## src/rtl/uart_pkg.sv

```systemverilog
// Shared definitions for the UART transmit scheduler: FSM encoding, default
// parameter values and the round-robin pointer helper.
package uart_pkg;

  typedef enum logic [2:0] {
    S_IDLE,
    S_LAUNCH,
    S_ACTIVE,
    S_GAP,
    S_HOLD
  } state_e;

  localparam int unsigned DefNumReq        = 4;
  localparam int unsigned DefGapCycles     = 0;
  localparam int unsigned DefLaunchTimeout = 16;

  // Next requester index after idx, wrapping at n.
  function automatic int unsigned rr_next(int unsigned idx, int unsigned n);
    return (idx + 1 >= n) ? 0 : idx + 1;
  endfunction

endpackage

```

## src/rtl/uart_rr_arbiter.sv

```systemverilog
// Combinational round-robin picker: first asserted request searching upward
// from ptr, wrapping modulo NumReq.
module uart_rr_arbiter #(
  parameter int unsigned NumReq = 4,
  parameter int unsigned IdxW   = $clog2(NumReq)
) (
  input  logic [NumReq-1:0] req,
  input  logic [IdxW-1:0]   ptr,
  output logic [NumReq-1:0] gnt,
  output logic [IdxW-1:0]   idx,
  output logic              found
);

  logic [IdxW-1:0] cand;

  always_comb begin
    gnt   = '0;
    idx   = '0;
    found = 1'b0;
    cand  = '0;
    for (int unsigned i = 0; i < NumReq; i++) begin
      cand = IdxW'((32'(ptr) + i) % NumReq);
      if (!found && req[cand]) begin
        found     = 1'b1;
        gnt[cand] = 1'b1;
        idx       = cand;
      end
    end
  end

endmodule

```

## src/rtl/uart_tx_scheduler.sv

```systemverilog
// Shares one uart_tx between several byte-stream requesters with round-robin
// arbitration, packet locking, launch timeout and a programmable inter-frame gap.
module uart_tx_scheduler
  import uart_pkg::*;
#(
  parameter int unsigned p_num_req        = DefNumReq,
  parameter int unsigned p_gap_cycles     = DefGapCycles,
  parameter int unsigned p_launch_timeout = DefLaunchTimeout
) (
  input  logic                   clk_i,
  input  logic                   rst_n_i,
  input  logic [p_num_req-1:0]   req_valid_i,
  input  logic [8*p_num_req-1:0] req_data_i,
  input  logic [p_num_req-1:0]   req_last_i,
  output logic [p_num_req-1:0]   req_ready_o,
  output logic                   tx_enable_o,
  output logic [7:0]             tx_data_o,
  input  logic                   tx_busy_i,
  output logic [p_num_req-1:0]   grant_o,
  output logic                   busy_o,
  output logic                   err_o
);

  localparam int unsigned IdxW = $clog2(p_num_req);
  localparam int unsigned GapW = (p_gap_cycles > 0) ? $clog2(p_gap_cycles + 1) : 1;
  localparam int unsigned ToW  = (p_launch_timeout > 0) ? $clog2(p_launch_timeout + 1) : 1;

  state_e               state_q, state_d;
  logic [IdxW-1:0]      rr_ptr_q, rr_ptr_d;
  logic [IdxW-1:0]      owner_q, owner_d;
  logic [7:0]           data_q, data_d;
  logic                 lock_end_q, lock_end_d;
  logic [p_num_req-1:0] grant_q, grant_d;
  logic                 err_q, err_d;
  logic [GapW-1:0]      gap_cnt_q, gap_cnt_d;
  logic [ToW-1:0]       to_cnt_q, to_cnt_d;

  logic [p_num_req-1:0] arb_gnt;
  logic [IdxW-1:0]      arb_idx;
  logic                 arb_found;
  logic [IdxW-1:0]      sel_idx;
  logic [7:0]           sel_data;
  logic                 sel_last;
  logic                 gap_done;
  logic                 launch_expired;
  logic                 frame_exit;
  logic [IdxW-1:0]      owner_next;

  uart_rr_arbiter #(
    .NumReq (p_num_req),
    .IdxW   (IdxW)
  ) u_arbiter (
    .req   (req_valid_i),
    .ptr   (rr_ptr_q),
    .gnt   (arb_gnt),
    .idx   (arb_idx),
    .found (arb_found)
  );

  // In S_HOLD only the owner may transfer; elsewhere the arbiter picks.
  assign sel_idx        = (state_q == S_HOLD) ? owner_q : arb_idx;
  assign sel_data       = req_data_i[{sel_idx, 3'b000} +: 8];
  assign sel_last       = req_last_i[sel_idx];
  assign gap_done       = (32'(gap_cnt_q) + 32'd1) >= p_gap_cycles;
  assign launch_expired = (32'(to_cnt_q) + 32'd1) >= p_launch_timeout;
  assign owner_next     = IdxW'(rr_next(32'(owner_q), p_num_req));

  always_comb begin
    state_d     = state_q;
    rr_ptr_d    = rr_ptr_q;
    owner_d     = owner_q;
    data_d      = data_q;
    lock_end_d  = lock_end_q;
    grant_d     = grant_q;
    err_d       = err_q;
    gap_cnt_d   = gap_cnt_q;
    to_cnt_d    = to_cnt_q;
    req_ready_o = '0;
    tx_enable_o = 1'b0;
    frame_exit  = 1'b0;

    unique case (state_q)
      S_IDLE: begin
        if (arb_found) begin
          req_ready_o = arb_gnt;
          data_d      = sel_data;
          lock_end_d  = sel_last;
          grant_d     = arb_gnt;
          owner_d     = arb_idx;
          to_cnt_d    = '0;
          state_d     = S_LAUNCH;
        end
      end
      S_LAUNCH: begin
        tx_enable_o = 1'b1;
        if (tx_busy_i) begin
          state_d = S_ACTIVE;
        end else if (launch_expired) begin
          // Transmitter never answered: drop the byte and release the lock.
          err_d    = 1'b1;
          grant_d  = '0;
          rr_ptr_d = owner_next;
          state_d  = S_IDLE;
        end else begin
          to_cnt_d = to_cnt_q + 1'b1;
        end
      end
      S_ACTIVE: begin
        if (!tx_busy_i) begin
          if (p_gap_cycles == 0) begin
            frame_exit = 1'b1;
          end else begin
            gap_cnt_d = '0;
            state_d   = S_GAP;
          end
        end
      end
      S_GAP: begin
        if (gap_done) begin
          frame_exit = 1'b1;
        end else begin
          gap_cnt_d = gap_cnt_q + 1'b1;
        end
      end
      S_HOLD: begin
        req_ready_o[owner_q] = req_valid_i[owner_q];
        if (req_valid_i[owner_q]) begin
          data_d     = sel_data;
          lock_end_d = sel_last;
          to_cnt_d   = '0;
          state_d    = S_LAUNCH;
        end
      end
      default: state_d = S_IDLE;
    endcase

    if (frame_exit) begin
      if (lock_end_q) begin
        grant_d  = '0;
        rr_ptr_d = owner_next;
        state_d  = S_IDLE;
      end else begin
        state_d = S_HOLD;
      end
    end
  end

  always_ff @(posedge clk_i or negedge rst_n_i) begin
    if (!rst_n_i) begin
      state_q    <= S_IDLE;
      rr_ptr_q   <= '0;
      owner_q    <= '0;
      data_q     <= 8'h00;
      lock_end_q <= 1'b0;
      grant_q    <= '0;
      err_q      <= 1'b0;
      gap_cnt_q  <= '0;
      to_cnt_q   <= '0;
    end else begin
      state_q    <= state_d;
      rr_ptr_q   <= rr_ptr_d;
      owner_q    <= owner_d;
      data_q     <= data_d;
      lock_end_q <= lock_end_d;
      grant_q    <= grant_d;
      err_q      <= err_d;
      gap_cnt_q  <= gap_cnt_d;
      to_cnt_q   <= to_cnt_d;
    end
  end

  assign tx_data_o = data_q;
  assign grant_o   = grant_q;
  assign busy_o    = (state_q != S_IDLE);
  assign err_o     = err_q;

endmodule

```

## config.mk

```make
export PLATFORM = ihp-sg13g2
export DESIGN_NAME = uart_tx_scheduler
export DESIGN_NICKNAME = d
export VERILOG_FILES = /design/src/rtl/uart_pkg.sv /design/src/rtl/uart_rr_arbiter.sv /design/src/rtl/uart_tx_scheduler.sv
export SDC_FILE = /design/constraint.sdc
export NUM_CORES = 1
export LEC_CHECK = 0
export BUFFER_PORTS_ARGS = -buffer_cell sg13g2_buf_2
export CAP_MARGIN = 20
export CORE_MARGIN = 24
export CORE_UTILIZATION = 50
export DETAILED_ROUTE_END_ITERATION = 8
export PLACE_DENSITY_LB_ADDON = 0.2
export SLEW_MARGIN = 20
export SYNTH_ARGS = -nofsm -noshare
export SYNTH_HDL_FRONTEND = slang
export SYNTH_HIERARCHICAL = 1
export SYNTH_SLANG_ARGS = --single-unit
```

## constraint.sdc

```tcl
create_clock -name clk_i -period 1.6 [get_ports clk_i]
set_input_delay 0.32 -clock clk_i [delete_from_list [all_inputs] [get_ports clk_i]]
set_output_delay 0.32 -clock clk_i [all_outputs]
set_load 0.005 [all_outputs]
```

### Word-level counts from Yosys, hierarchy flattened

Index checks and enable logic that the tools add are counted.

| word-level totals | value |
|---|---|
| word-level logic and storage cells | 136 |
| register bits after elaboration | 26 |
| input port bits | 43 |
| output and inout port bits | 19 |

| operators by class | value |
|---|---|
| eq/ne operators | 12 |
| add/sub/neg operators | 6 |
| mux-type cells | 70 |
| bitwise operators | 5 |
| $lt $le $gt $ge | 13 |
| reductions and logical operators | 21 |
| shifts and indexed selects | 1 |

Operators with widths:

| cell | count |
|---|---|
| two-way mux 4 bit | 10 |
| indexed part select 32 x 6 -> 8 bit | 1 |
| two-way mux 2 bit | 11 |
| two-way mux 5 bit | 4 |
| two-way mux 1 bit | 19 |
| < comparator 2 x 3 -> 1 bit (second input constant) | 6 |
| two-way mux 3 bit | 6 |
| two-way mux 8 bit | 2 |
| one-hot mux 4 bit (2 select lines) | 2 |
| one-hot mux 8 bit (2 select lines) | 1 |
| one-hot mux 5 bit (3 select lines) | 1 |
| binary-select mux 1 bit (select 2 bit) | 6 |
| bitwise OR 4 bit | 3 |
| one-hot mux 3 bit (4 select lines) | 1 |
| demux 1 bit (select 2 bit) | 5 |
| greater-or-equal comparator 2 x 1 -> 1 bit (second input constant) | 5 |
| logical AND 1 bit | 8 |
| adder 5 x 1 -> 6 bit (second input constant) | 1 |
| == test 3 x 2 -> 1 bit (second input constant) | 2 |
| greater-or-equal comparator 6 x 5 -> 1 bit (second input constant) | 1 |
| inequality test 2 bit (second input constant) | 3 |
| AND reduction 3 bit | 2 |
| nonzero test 3 bit | 2 |
| adder 5 x 1 -> 5 bit (second input constant) | 1 |
| 20 further kinds | 25 |

### Depth between registers and ports, before layout

Gate-level depths: netlist (run 1).

| logic depth | value |
|---|---|
| depth in word-level cells | 17 |
| depth in mapped cells | 8 |
| mapped depth without buffers | 6 |

### Modules after synthesis

Netlist (run 1), hierarchy kept.

By module, submodules not included:

| module | seq. area each (µm²) | area each (µm²) | times used | cells each |
|---|---|---|---|---|
| uart_tx_scheduler | 1273.7 | 2583.7 | 1 | 125 |
| uart_rr_arbiter | 0.0 | 303.0 | 1 | 31 |

### Worst setup path before layout (run 1)

Ideal clock, no wire load.

| timing | value |
|---|---|
| kind | input-to-reg |
| start | in req_valid_i[0] |
| end | reg lock_end_q |
| setup time | 0.122 ns |
| stages | 7 |
| path slack | 0.383 ns |
| path buffers | 1 |
| required time | 1.478 ns |
| arrival time | 1.095 ns |
| cell sequence | a21oi_1 o21ai_1 a21oi_1 mux2_1 buf_8 mux4_1 mux2_1 |

| on the way | value |
|---|---|
| word-level cells in the longest chain between the ends | 17 |
| elaborated cells between the ends (all ways) | 33 |
| those cells by class | eq/ne (2); mux (24); reduce/logical (7) |

RTL lines:

| what | RTL line | source |
|---|---|---|
| start, declared | uart_tx_scheduler.sv:12 | `input logic [p_num_req-1:0] req_valid_i,` |
| binary-select mux 1 bit (select 2 bit) | uart_rr_arbiter.sv:23 | `if (!found && req[cand]) begin` |
| two-way mux 1 bit (implied by the code) | uart_rr_arbiter.sv:23 |  |
| two-way mux 1 bit | uart_rr_arbiter.sv:23 |  |
| zero test 1 bit | uart_rr_arbiter.sv:23 |  |
| logical AND 1 bit | uart_rr_arbiter.sv:23 |  |
| two-way mux 1 bit | uart_rr_arbiter.sv:23 |  |
| zero test 1 bit | uart_rr_arbiter.sv:23 |  |
| logical AND 1 bit | uart_rr_arbiter.sv:23 |  |
| [2 not listed] | -- |  |
| logical AND 1 bit | uart_rr_arbiter.sv:23 |  |
| two-way mux 2 bit (*) | uart_rr_arbiter.sv:23 |  |
| net arb_idx[1] | uart_tx_scheduler.sv:39 | `logic [IdxW-1:0] arb_idx;` |
| two-way mux 2 bit (*) | uart_tx_scheduler.sv:61 | `assign sel_idx = (state_q == S_HOLD) ? owner_q : arb_idx;` |
| binary-select mux 1 bit (select 2 bit) (*) | uart_tx_scheduler.sv:63 | `assign sel_last = req_last_i[sel_idx];` |
| two-way mux 1 bit (implied by the code) (*) | uart_tx_scheduler.sv:63 |  |
| two-way mux 1 bit (on tied branches) | uart_tx_scheduler.sv:127, uart_tx_scheduler.sv:84 |  |
| one-hot mux 1 bit (2 select lines) (*) | uart_tx_scheduler.sv:82 | `unique case (state_q)` |
| end signal, assigned | uart_tx_scheduler.sv:164 | `lock_end_q <= lock_end_d;` |
| end, declared | uart_tx_scheduler.sv:32 | `logic lock_end_q, lock_end_d;` |

Mark *: on every way through the listed nets, which the timed path passes. The rest lies on a longest branch. The select of a mux whose other input is x is not followed.
A chain may end at the register's enable or synchronous reset.

### Final worst setup path (run 1)

| timing | value |
|---|---|
| start | reg rr_ptr_q[1] |
| end | reg data_q[0] (netlist: tx_data_o[0]) |

| on the way | value |
|---|---|
| word-level cells in the longest chain between the ends | 16 |
| elaborated cells between the ends (all ways) | 32 |
| those cells by class | add/sub (3); eq/ne (1); shift (1); mux (20); reduce/logical (7) |

RTL lines:

| what | RTL line | source |
|---|---|---|
| start, declared | uart_tx_scheduler.sv:29 | `logic [IdxW-1:0] rr_ptr_q, rr_ptr_d;` |
| start signal, assigned | uart_tx_scheduler.sv:161 | `rr_ptr_q <= rr_ptr_d;` |
| parallel branches: the longest is 11 deep, another holds adder 2 x 1 -> 2 bit | -- |  |
| two-way mux 2 bit (*) | uart_rr_arbiter.sv:23 |  |
| net arb_idx[1] | uart_tx_scheduler.sv:39 |  |
| two-way mux 2 bit (*) | uart_tx_scheduler.sv:61 |  |
| indexed part select 32 x 6 -> 8 bit (*) | uart_tx_scheduler.sv:62 | `assign sel_data = req_data_i[{sel_idx, 3'b000} +: 8];` |
| two-way mux 8 bit (on tied branches) | uart_tx_scheduler.sv:127, uart_tx_scheduler.sv:84 |  |
| one-hot mux 8 bit (2 select lines) (*) | uart_tx_scheduler.sv:82 |  |
| end signal, assigned | uart_tx_scheduler.sv:163 | `data_q <= data_d;` |
| end, declared | uart_tx_scheduler.sv:31 | `logic [7:0] data_q, data_d;` |

Mark *: on every way through the listed nets, which the timed path passes. The select of a mux whose other input is x is not followed.

==> impl_results.md, run 1 <==
- Die height: between 100 and 150 um
- Drt first pass iters: 4
- # rows: 19
- Clock sinks: 26
- Metal2 Usage GRT: between 10% and 20%
- Core area: 0.005447 mm^2
- Psw: 814.9 uW
- Worst vdd ir: approximately 0.0066 V
- Syn Nets: roughly 200
- Most common library cells after synthesis: 26 x dfrbpq_1, 18 x nand2_1, 16 x a21oi_1
- Status: finished, final reports clean
- Starting Density: a little over half
- Setup TNS: 0 ns
- Routability cong.: around 0.59
- Iteration-0 DRC Markers: 100
- Max-fanout violation count: 0
- Gr busiest metal: Metal2
- Min Tclk post-route: 1.452 ns
- YS warnings: 4
- Crit path from: rr_ptr_q[1]
- Antenna cell count: 0
- Power per standard cell area: 827.6 mW/mm^2
- Worst r2r src: rr_ptr_q[1]
- Die Wd: approximately 120 um
- Clock-pin slew on the worst setup and hold paths: around 0.050 ns
- Buffers on Ports: 61
- Slew HR: 86.55%
- Sw frac: 27.90%
- # fillers: ~270
- Sequential share of the synthesized area: ~44%
- Leakage power: about 140 nW
- Routing usage on Metal4: 0.2980%
- Post-CTS Hold Buffers: 0
- Cells after Synth: around 160
- First-pass GRT wire length: 9.864 mm
- #FFs+latches synth: 26
- Vias in the first global route: approximately 1500
- Htree depth: 2
- Critical Path AT: 1.53 ns
- Worst R2R Path Depth: 8
- Syn Area/Cell: between 15 and 20 um^2
- Share of cells above drive strength 1: between 30 and 40%
- Synth Flop Type: dfrbpq_1
- Fin nets: roughly 270
- FF-to-FF End: tx_data_o[0]
- Mapped cell area: 0.002887 mm^2
- Multi-input gate area: between 0.001 and 0.0015 mm^2
- DRC: 0
- Seq pwr share: a little under half
- Yosys top cell by area: dfrbpq_1
- Metal3 Usage GRT: just over 10%
- Worst Max-Slew Pin Slew: ~0.34 ns
- Area grow syn2layout: 22.25%
- CP Capture Type: flip-flop
- Internal: ~2.1 mW
- Root buf cell: buf_4
- Clock share of power: roughly 8.7%
- Total wire length: ~6.5 mm
- Period utilisation layout: approximately nine tenths
- Largest net degree at the start of global routing: 9
- Placed standard-cell area: 0.003446 mm^2
- Min-delay worst type: input pin to flip-flop
- Reg2reg setup slack: roughly 0.15 ns
- Max-Cap Viols: 0
- Metal4 WL: 199 um
- Setup bufs post-CTS: 0
- Crit path max fanout: 8
- Worst-skew pair later-pin latency: roughly 0.19 ns
- Post-DR wirelength/cell: 28.00 um
- Via density: 6.238
- CTS tree: built
- Count leader, synth: dfrbpq_1
- Initial antenna violation count: 0
- Final instance area: around 0.0035 mm^2
- Grt ovf: 0
- Count of final setup violators: 0
- Total track usage: under 10%
- Number of antenna-violating nets in the routed design: 0
- Die Area: between 0.015 and 0.02 mm^2
- Post-synth top area share: about 44%
- Metal3 Wirelength: between 3 and 4 mm
- Hold Fails Final Rpt: 0
- RSZ-0062 raised after global routing: no
- N_taps: 0
- Logic pwr share: a little over two fifths
- Ports: 62
- Clk buf depth: 2
- Max Clock Freq: between 600 and 700 MHz
- Crit Path Class: flip-flop to flip-flop
- Synth cell types: 27
- CP startpoint kind: flip-flop
- Setup crit end: tx_data_o[0]
- Storage cell area: 0.001274 mm^2
- Cts repair resizes: 0
- Top post-synthesis cells by area: dfrbpq_1 44%, mux4_1 13%, mux2_1 8.8%, a21oi_1 5.0%, nand2_1 4.5%
- Final Skew: just over 0.005 ns
- TritonCTS buffer count: 5
- Slew Viols, Final: 0
- DPL Wire Length: roughly 5.5 mm
- DR vias: between 1000 and 1500
- Worst path required time: 1.68 ns
- Metal2 Routed Length: 2.877 mm
==> layout make-up <==
| type | count | share of cell area (%) |
|---|---|---|
| Clock buffer | 5 | 2.057 |
| Sequential cell | 26 | 36.09 |
| Inverter | 12 | 1.902 |
| Multi-Input combinational cell | 113 | 41.39 |
| Clock inverter | 2 | 0.3085 |
| Timing Repair Buffer | 73 | 18.25 |
==> cells by family after synthesis <==
logic type / count (synthesis) / synth area share [%]
xor+xnor: 1 / 0.5028
buf+inv: 17 / 5.280
mux: 24 / 22.00
flops: 26 / 44.12
simple gates: 50 / 14.90
compound gates: 38 / 13.20
==> layout by cell type (no fill, tap or decap) <==
cell type	n
a21o_1	5
a21oi_1	16
a221oi_1	3
a22oi_1	1
and2_1	6
buf_1	10
buf_2	63
buf_4	5
dfrbpq_1	26
inv_1	13
inv_2	1
mux2_1	14
mux4_1	10
nand2_1	18
nand2_2	1
nand2b_1	9
nand3_1	1
nand3b_1	1
nand4_1	3
nor2_1	3
nor2_2	1
nor2b_1	3
nor3_1	2
o21ai_1	13
or2_1	1
or2_2	1
xor2_1	1
==> per-layer routing <==
| layer | share of wire, % | vias up |
|---|---|---|
| Metal1 | - | 742 |
| Metal2 | 44 | 652 |
| Metal3 | 52 | 47 |
| Metal4 | 3.1 | 0 |
| Metal5 | 0 | - |
==> per-stage QoR <==
stage | std cells | hold slack [ns] | setup slack, ns | util [%] | power (mW)
4_1_cts | 231 | 0.2894 | 0.1455 | 64.79 | 2.940
6_report | 231 | 0.2970 | 0.1479 | 64.79 | 2.921
5_1_grt | 231 | 0.2929 | 0.01715 | 64.79 | 3.096
3_5_place_dp | 224 | 0.2796 | 0.06604 | 63.26 | 2.693
2_1_floorplan | 156 | 0.2652 | 0.3832 | - | 2.340
3_3_place_gp | 224 | 0.2731 | 0.1215 | 63.26 | 2.639
==> power by group through the flow <==
stage	Sequential (mW)	Combinational [mW]	Clock, mW
final	1.40	1.27	0.253
after detailed placement	1.41	1.28	0
after CTS	1.41	1.28	0.258
after global placement	1.40	1.24	0
after global routing	1.43	1.38	0.281
after floorplan	1.38	0.965	0
==> flip-flops by register name, summed over array words and instances (netlist names) <==
register	flops
rr_ptr_q	2
grant_o	4
lock_end_q	1
state_q	3
to_cnt_q	5
owner_q	2
tx_data_o	8
err_o	1
==> how the worst min path moves through the flow <==
stage / start / endpoint / slack (ns) / cells after the start
after global placement: err_o / err_o / 0.27 / 1
final: tx_busy_i / state_q[1] / 0.30 / 3
after global routing: tx_busy_i / state_q[1] / 0.29 / 3
after CTS: tx_busy_i / state_q[1] / 0.29 / 3
after floorplan: to_cnt_q[4] / to_cnt_q[4] / 0.27 / 2
after detailed placement: err_o / err_o / 0.28 / 1
==> worst max-delay path, stage by stage (launching register included) <==
cell and delay, ns:
dfrbpq_1 0.25, buf_1 0.11, a21oi_1 0.08, o21ai_1 0.07, a21oi_1 0.11, mux2_1 0.13
buf_1 0.20, mux4_1 0.28, mux2_1 0.11
No activity file was read; power rests on OpenSTA's default activity.
==> run 2: changes to the inputs <==
--- a/config.mk
+++ b/config.mk
@@ -8,11 +8,10 @@
 export BUFFER_PORTS_ARGS = -buffer_cell sg13g2_buf_2
 export CAP_MARGIN = 20
 export CORE_MARGIN = 24
-export CORE_UTILIZATION = 50
+export CORE_UTILIZATION = 43
 export DETAILED_ROUTE_END_ITERATION = 8
 export PLACE_DENSITY_LB_ADDON = 0.2
 export SLEW_MARGIN = 20
 export SYNTH_ARGS = -nofsm -noshare
 export SYNTH_HDL_FRONTEND = slang
-export SYNTH_HIERARCHICAL = 1
 export SYNTH_SLANG_ARGS = --single-unit
==> run 2 against run 1 <==
Compared with the run above: hold slack worse by 0.021 ns; final cell count up 10%; die area rose by 14%; synthesized cell count increased by 13%; clock skew up 0.0075 ns; sequential power hardly changed; non-clock buffer count is 6 higher; wire length up 6.8%; flip-flop and latch count unchanged; critical endpoint is now req_ready_o[3]; largest cell class unchanged; highest routed layer unchanged.
==> impl_results.md, run 2 <==
- Die height: roughly 130 um
- Count of final setup violators: 0
- Ports: 62
- Bufs and invs on worst path: 1
- Die Area: ~0.018 mm^2
- Die Wd: about 130 um
- Setup TNS: 0 ns
- N_taps: 0
- DR vias: 1496
- Largest delay share family, worst path: compound AO/OA/AOI/OAI gates
- Critical path's slowest cell: dfrbpq_1
- Most common library cells after synthesis: 26 x dfrbpq_1, 15 x inv_1, 15 x nand2_1, 15 x nor2_1, 15 x o21ai_1
- Gr busiest metal: Metal2
- Metal3 Wirelength: 2.611 mm
- Drt first pass iters: 4
- Max reg flops: 8
- Mapped cell area: between 0.003 and 0.004 mm^2
- Worst Max-Slew Pin Slew: 0.2416 ns
- DRC: 0
- Power per standard cell area: 806.0 mW/mm^2
- Clk buf depth: 2
- Worst vdd ir: between 0.004 and 0.005 V
- Max-Cap Viols: 0
- Largest net degree at the start of global routing: 9
- CP startpoint kind: flip-flop
- #FFs+latches synth: 26
- Post-synth top area share: roughly 41%
- Commonest non-fill, non-tap cells in the layout: 63 x buf_2, 26 x dfrbpq_1, 17 x inv_1
- Root buf cell: buf_4
- Crit path max fanout: 7
- DPL Wire Length: 5.859 mm
- Buffers on Ports: 61
- Commonest non-fill, non-tap cell in the layout: buf_2
- Share of cells above drive strength 1: between 20% and 30%
- Critical Path AT: 1.15 ns
- Metal3 Usage GRT: about 7.8%
- YS warnings: 1
- Hold Fails Final Rpt: 0
- Routability cong.: ~0.48
- Cts repair resizes: 0
- Synth Flop Type: dfrbpq_1
- Via density: between 5 and 6
- Core area: ~0.0067 mm^2
- Syn Area/Cell: around 17 um^2
- # fillers: approximately 400
- Leakage power: 204.8 nW
- Most Frequent Cell on Critical Path: o21ai_1
- Worst setup margin: about 0.13 ns
- Period utilisation layout: between 90 and 100%
- Slew Viols, Final: 0
- Max-fanout violation count: 0
- Synth cell types: 30
- Min-delay worst type: flip-flop to flip-flop
- Count leader, synth: dfrbpq_1
- RSZ-0062 raised after global routing: no
- Crit Path Class: flip-flop to output pin
- Total wire length: between 6 and 7 mm
- Fin nets: about 300
- Sequential share of the synthesized area: about two fifths
- Vias in the first global route: ~1600
- Clock sinks: 26
- Post-DR wirelength/cell: 27.09 um
- CTS tree: built
- Yosys top cell by area: dfrbpq_1
- Setup bufs post-CTS: 0
- Slew HR: between 90% and 100%
- Post-CTS Hold Buffers: 0
- TritonCTS buffer count: 5
- Metal2 Usage GRT: between 10% and 20%
- Worst path required time: approximately 1.3 ns
- CP Capture Type: output pin
- Htree depth: 2
- Crit-path max cell delay: 0.27 ns
- Cells after Synth: approximately 180
- Metal2 Routed Length: approximately 4.2 mm
- # rows: 21
- Total track usage: about 5.4%
- Grt ovf: 0
- Final Skew: roughly 0.013 ns
- Initial antenna violation count: 0
- Syn Nets: 220
- Top post-synthesis cells by area: dfrbpq_1 41%, mux4_1 9.9%, mux2_1 5.3%, o21ai_1 4.4%, a21oi_1 3.8%
- Dpl ws: roughly 0.15 ns
- Min Tclk post-route: around 1.5 ns
- Antenna cell count: 0
- Routing usage on Metal4: 0%
- Worst-skew pair later-pin latency: 0.20 ns
- Number of antenna-violating nets in the routed design: 0
- Max Clock Freq: about 680 MHz
- CP cell instances: nand2b_1, a21oi_1, o21ai_1, nand4_1, o21ai_1, buf_2
- Area grow syn2layout: 19.85%
- Status: finished, final reports clean
- Starting Density: a little under half
- Iteration-0 DRC Markers: 83
- Clock-pin slew on the worst setup and hold paths: around 0.060 ns
- First-pass GRT wire length: 10.75 mm
- Metal4 WL: approximately 65 um
## run 2: cell count changes in the layout (fill, tap and decap cells not counted), moves of 3 or more
cell,before,now
nand2b_1,9,5
inv_1,13,17
a21o_1,5,8
buf_1,10,15
a21oi_1,16,13
or2_1,1,4
mux2_1,14,9
a22oi_1,1,5
nand2_1,18,15
nor2_1,3,15
## run 2: cells by family (layout without fill, tap and decap cells)
group	count (synthesis)	after routing	share of synthesized area, %
buf+inv	23	101	8.447
flops	26	26	41.47
simple gates	63	63	18.19
compound gates	46	46	15.71
mux	17	17	15.24
xor+xnor	2	2	0.9451
## run 2: final timing paths
| kind | from | endpoint | slack (ns) | cells after the start |
|---|---|---|---|---|
| max | rr_ptr_q[0] | req_ready_o[3] | 0.13 | 6 |
| min | to_cnt_q[4] | to_cnt_q[4] | 0.28 | 1 |
| max reg2reg | rr_ptr_q[0] | tx_data_o[4] | 0.26 | 7 |
| min reg2reg | to_cnt_q[4] | to_cnt_q[4] | 0.28 | 1 |
| max in group asynchronous | rst_n_i | to_cnt_q[1] | 0.86 | 3 |
| min in group asynchronous | rst_n_i | tx_data_o[4] | 0.34 | 1 |
## run 2: layer usage
layer   vias up  share of wire, %
Metal3       23                38
Metal2      654                61
Metal5        -                 0
Metal1      819                 -
Metal4        0              0.94
## run 2: worst reg2reg max path, stage by stage, from the launching register on
cell and delay [ns]:
dfrbpq_1 0.27, inv_1 0.10, a221oi_1 0.22, nor3_2 0.08
a21oi_2 0.08, buf_8 0.11, mux4_1 0.24, mux2_1 0.12
## run 2: report_power, final
group | switching (mW) | internal [mW]
registers | 0.145 | 1.24
logic | 0.601 | 0.710
clock network | 0.147 | 0.120
total | 0.893 | 2.07
## run 2: per-stage QoR
step | cells | hold slack (ns) | cell area [um^2] | util (%) | power [mW]
detailed placement | 247 | 0.2675 | 3591 | 53.54 | 2.723
global route | 255 | 0.2975 | 3681 | 54.90 | 3.169
floorplan | 177 | 0.2545 | 3072 | - | 2.345
finish | 255 | 0.2761 | 3681 | 54.90 | 2.967
CTS | 254 | 0.2813 | 3674 | 54.79 | 2.983
global placement | 247 | 0.2652 | 3591 | 53.54 | 2.723
## run 2: cell type report
type                            instances  area [um^2]  share of cell area, %
Inverter                               15        81.65                  2.218
Clock buffer                            5        72.58                  1.971
Timing Repair Buffer                   79        704.0                  19.12
Sequential cell                        26         1274                  34.60
Multi-Input combinational cell        128         1539                  41.79
Clock inverter                          2        10.89                 0.2957
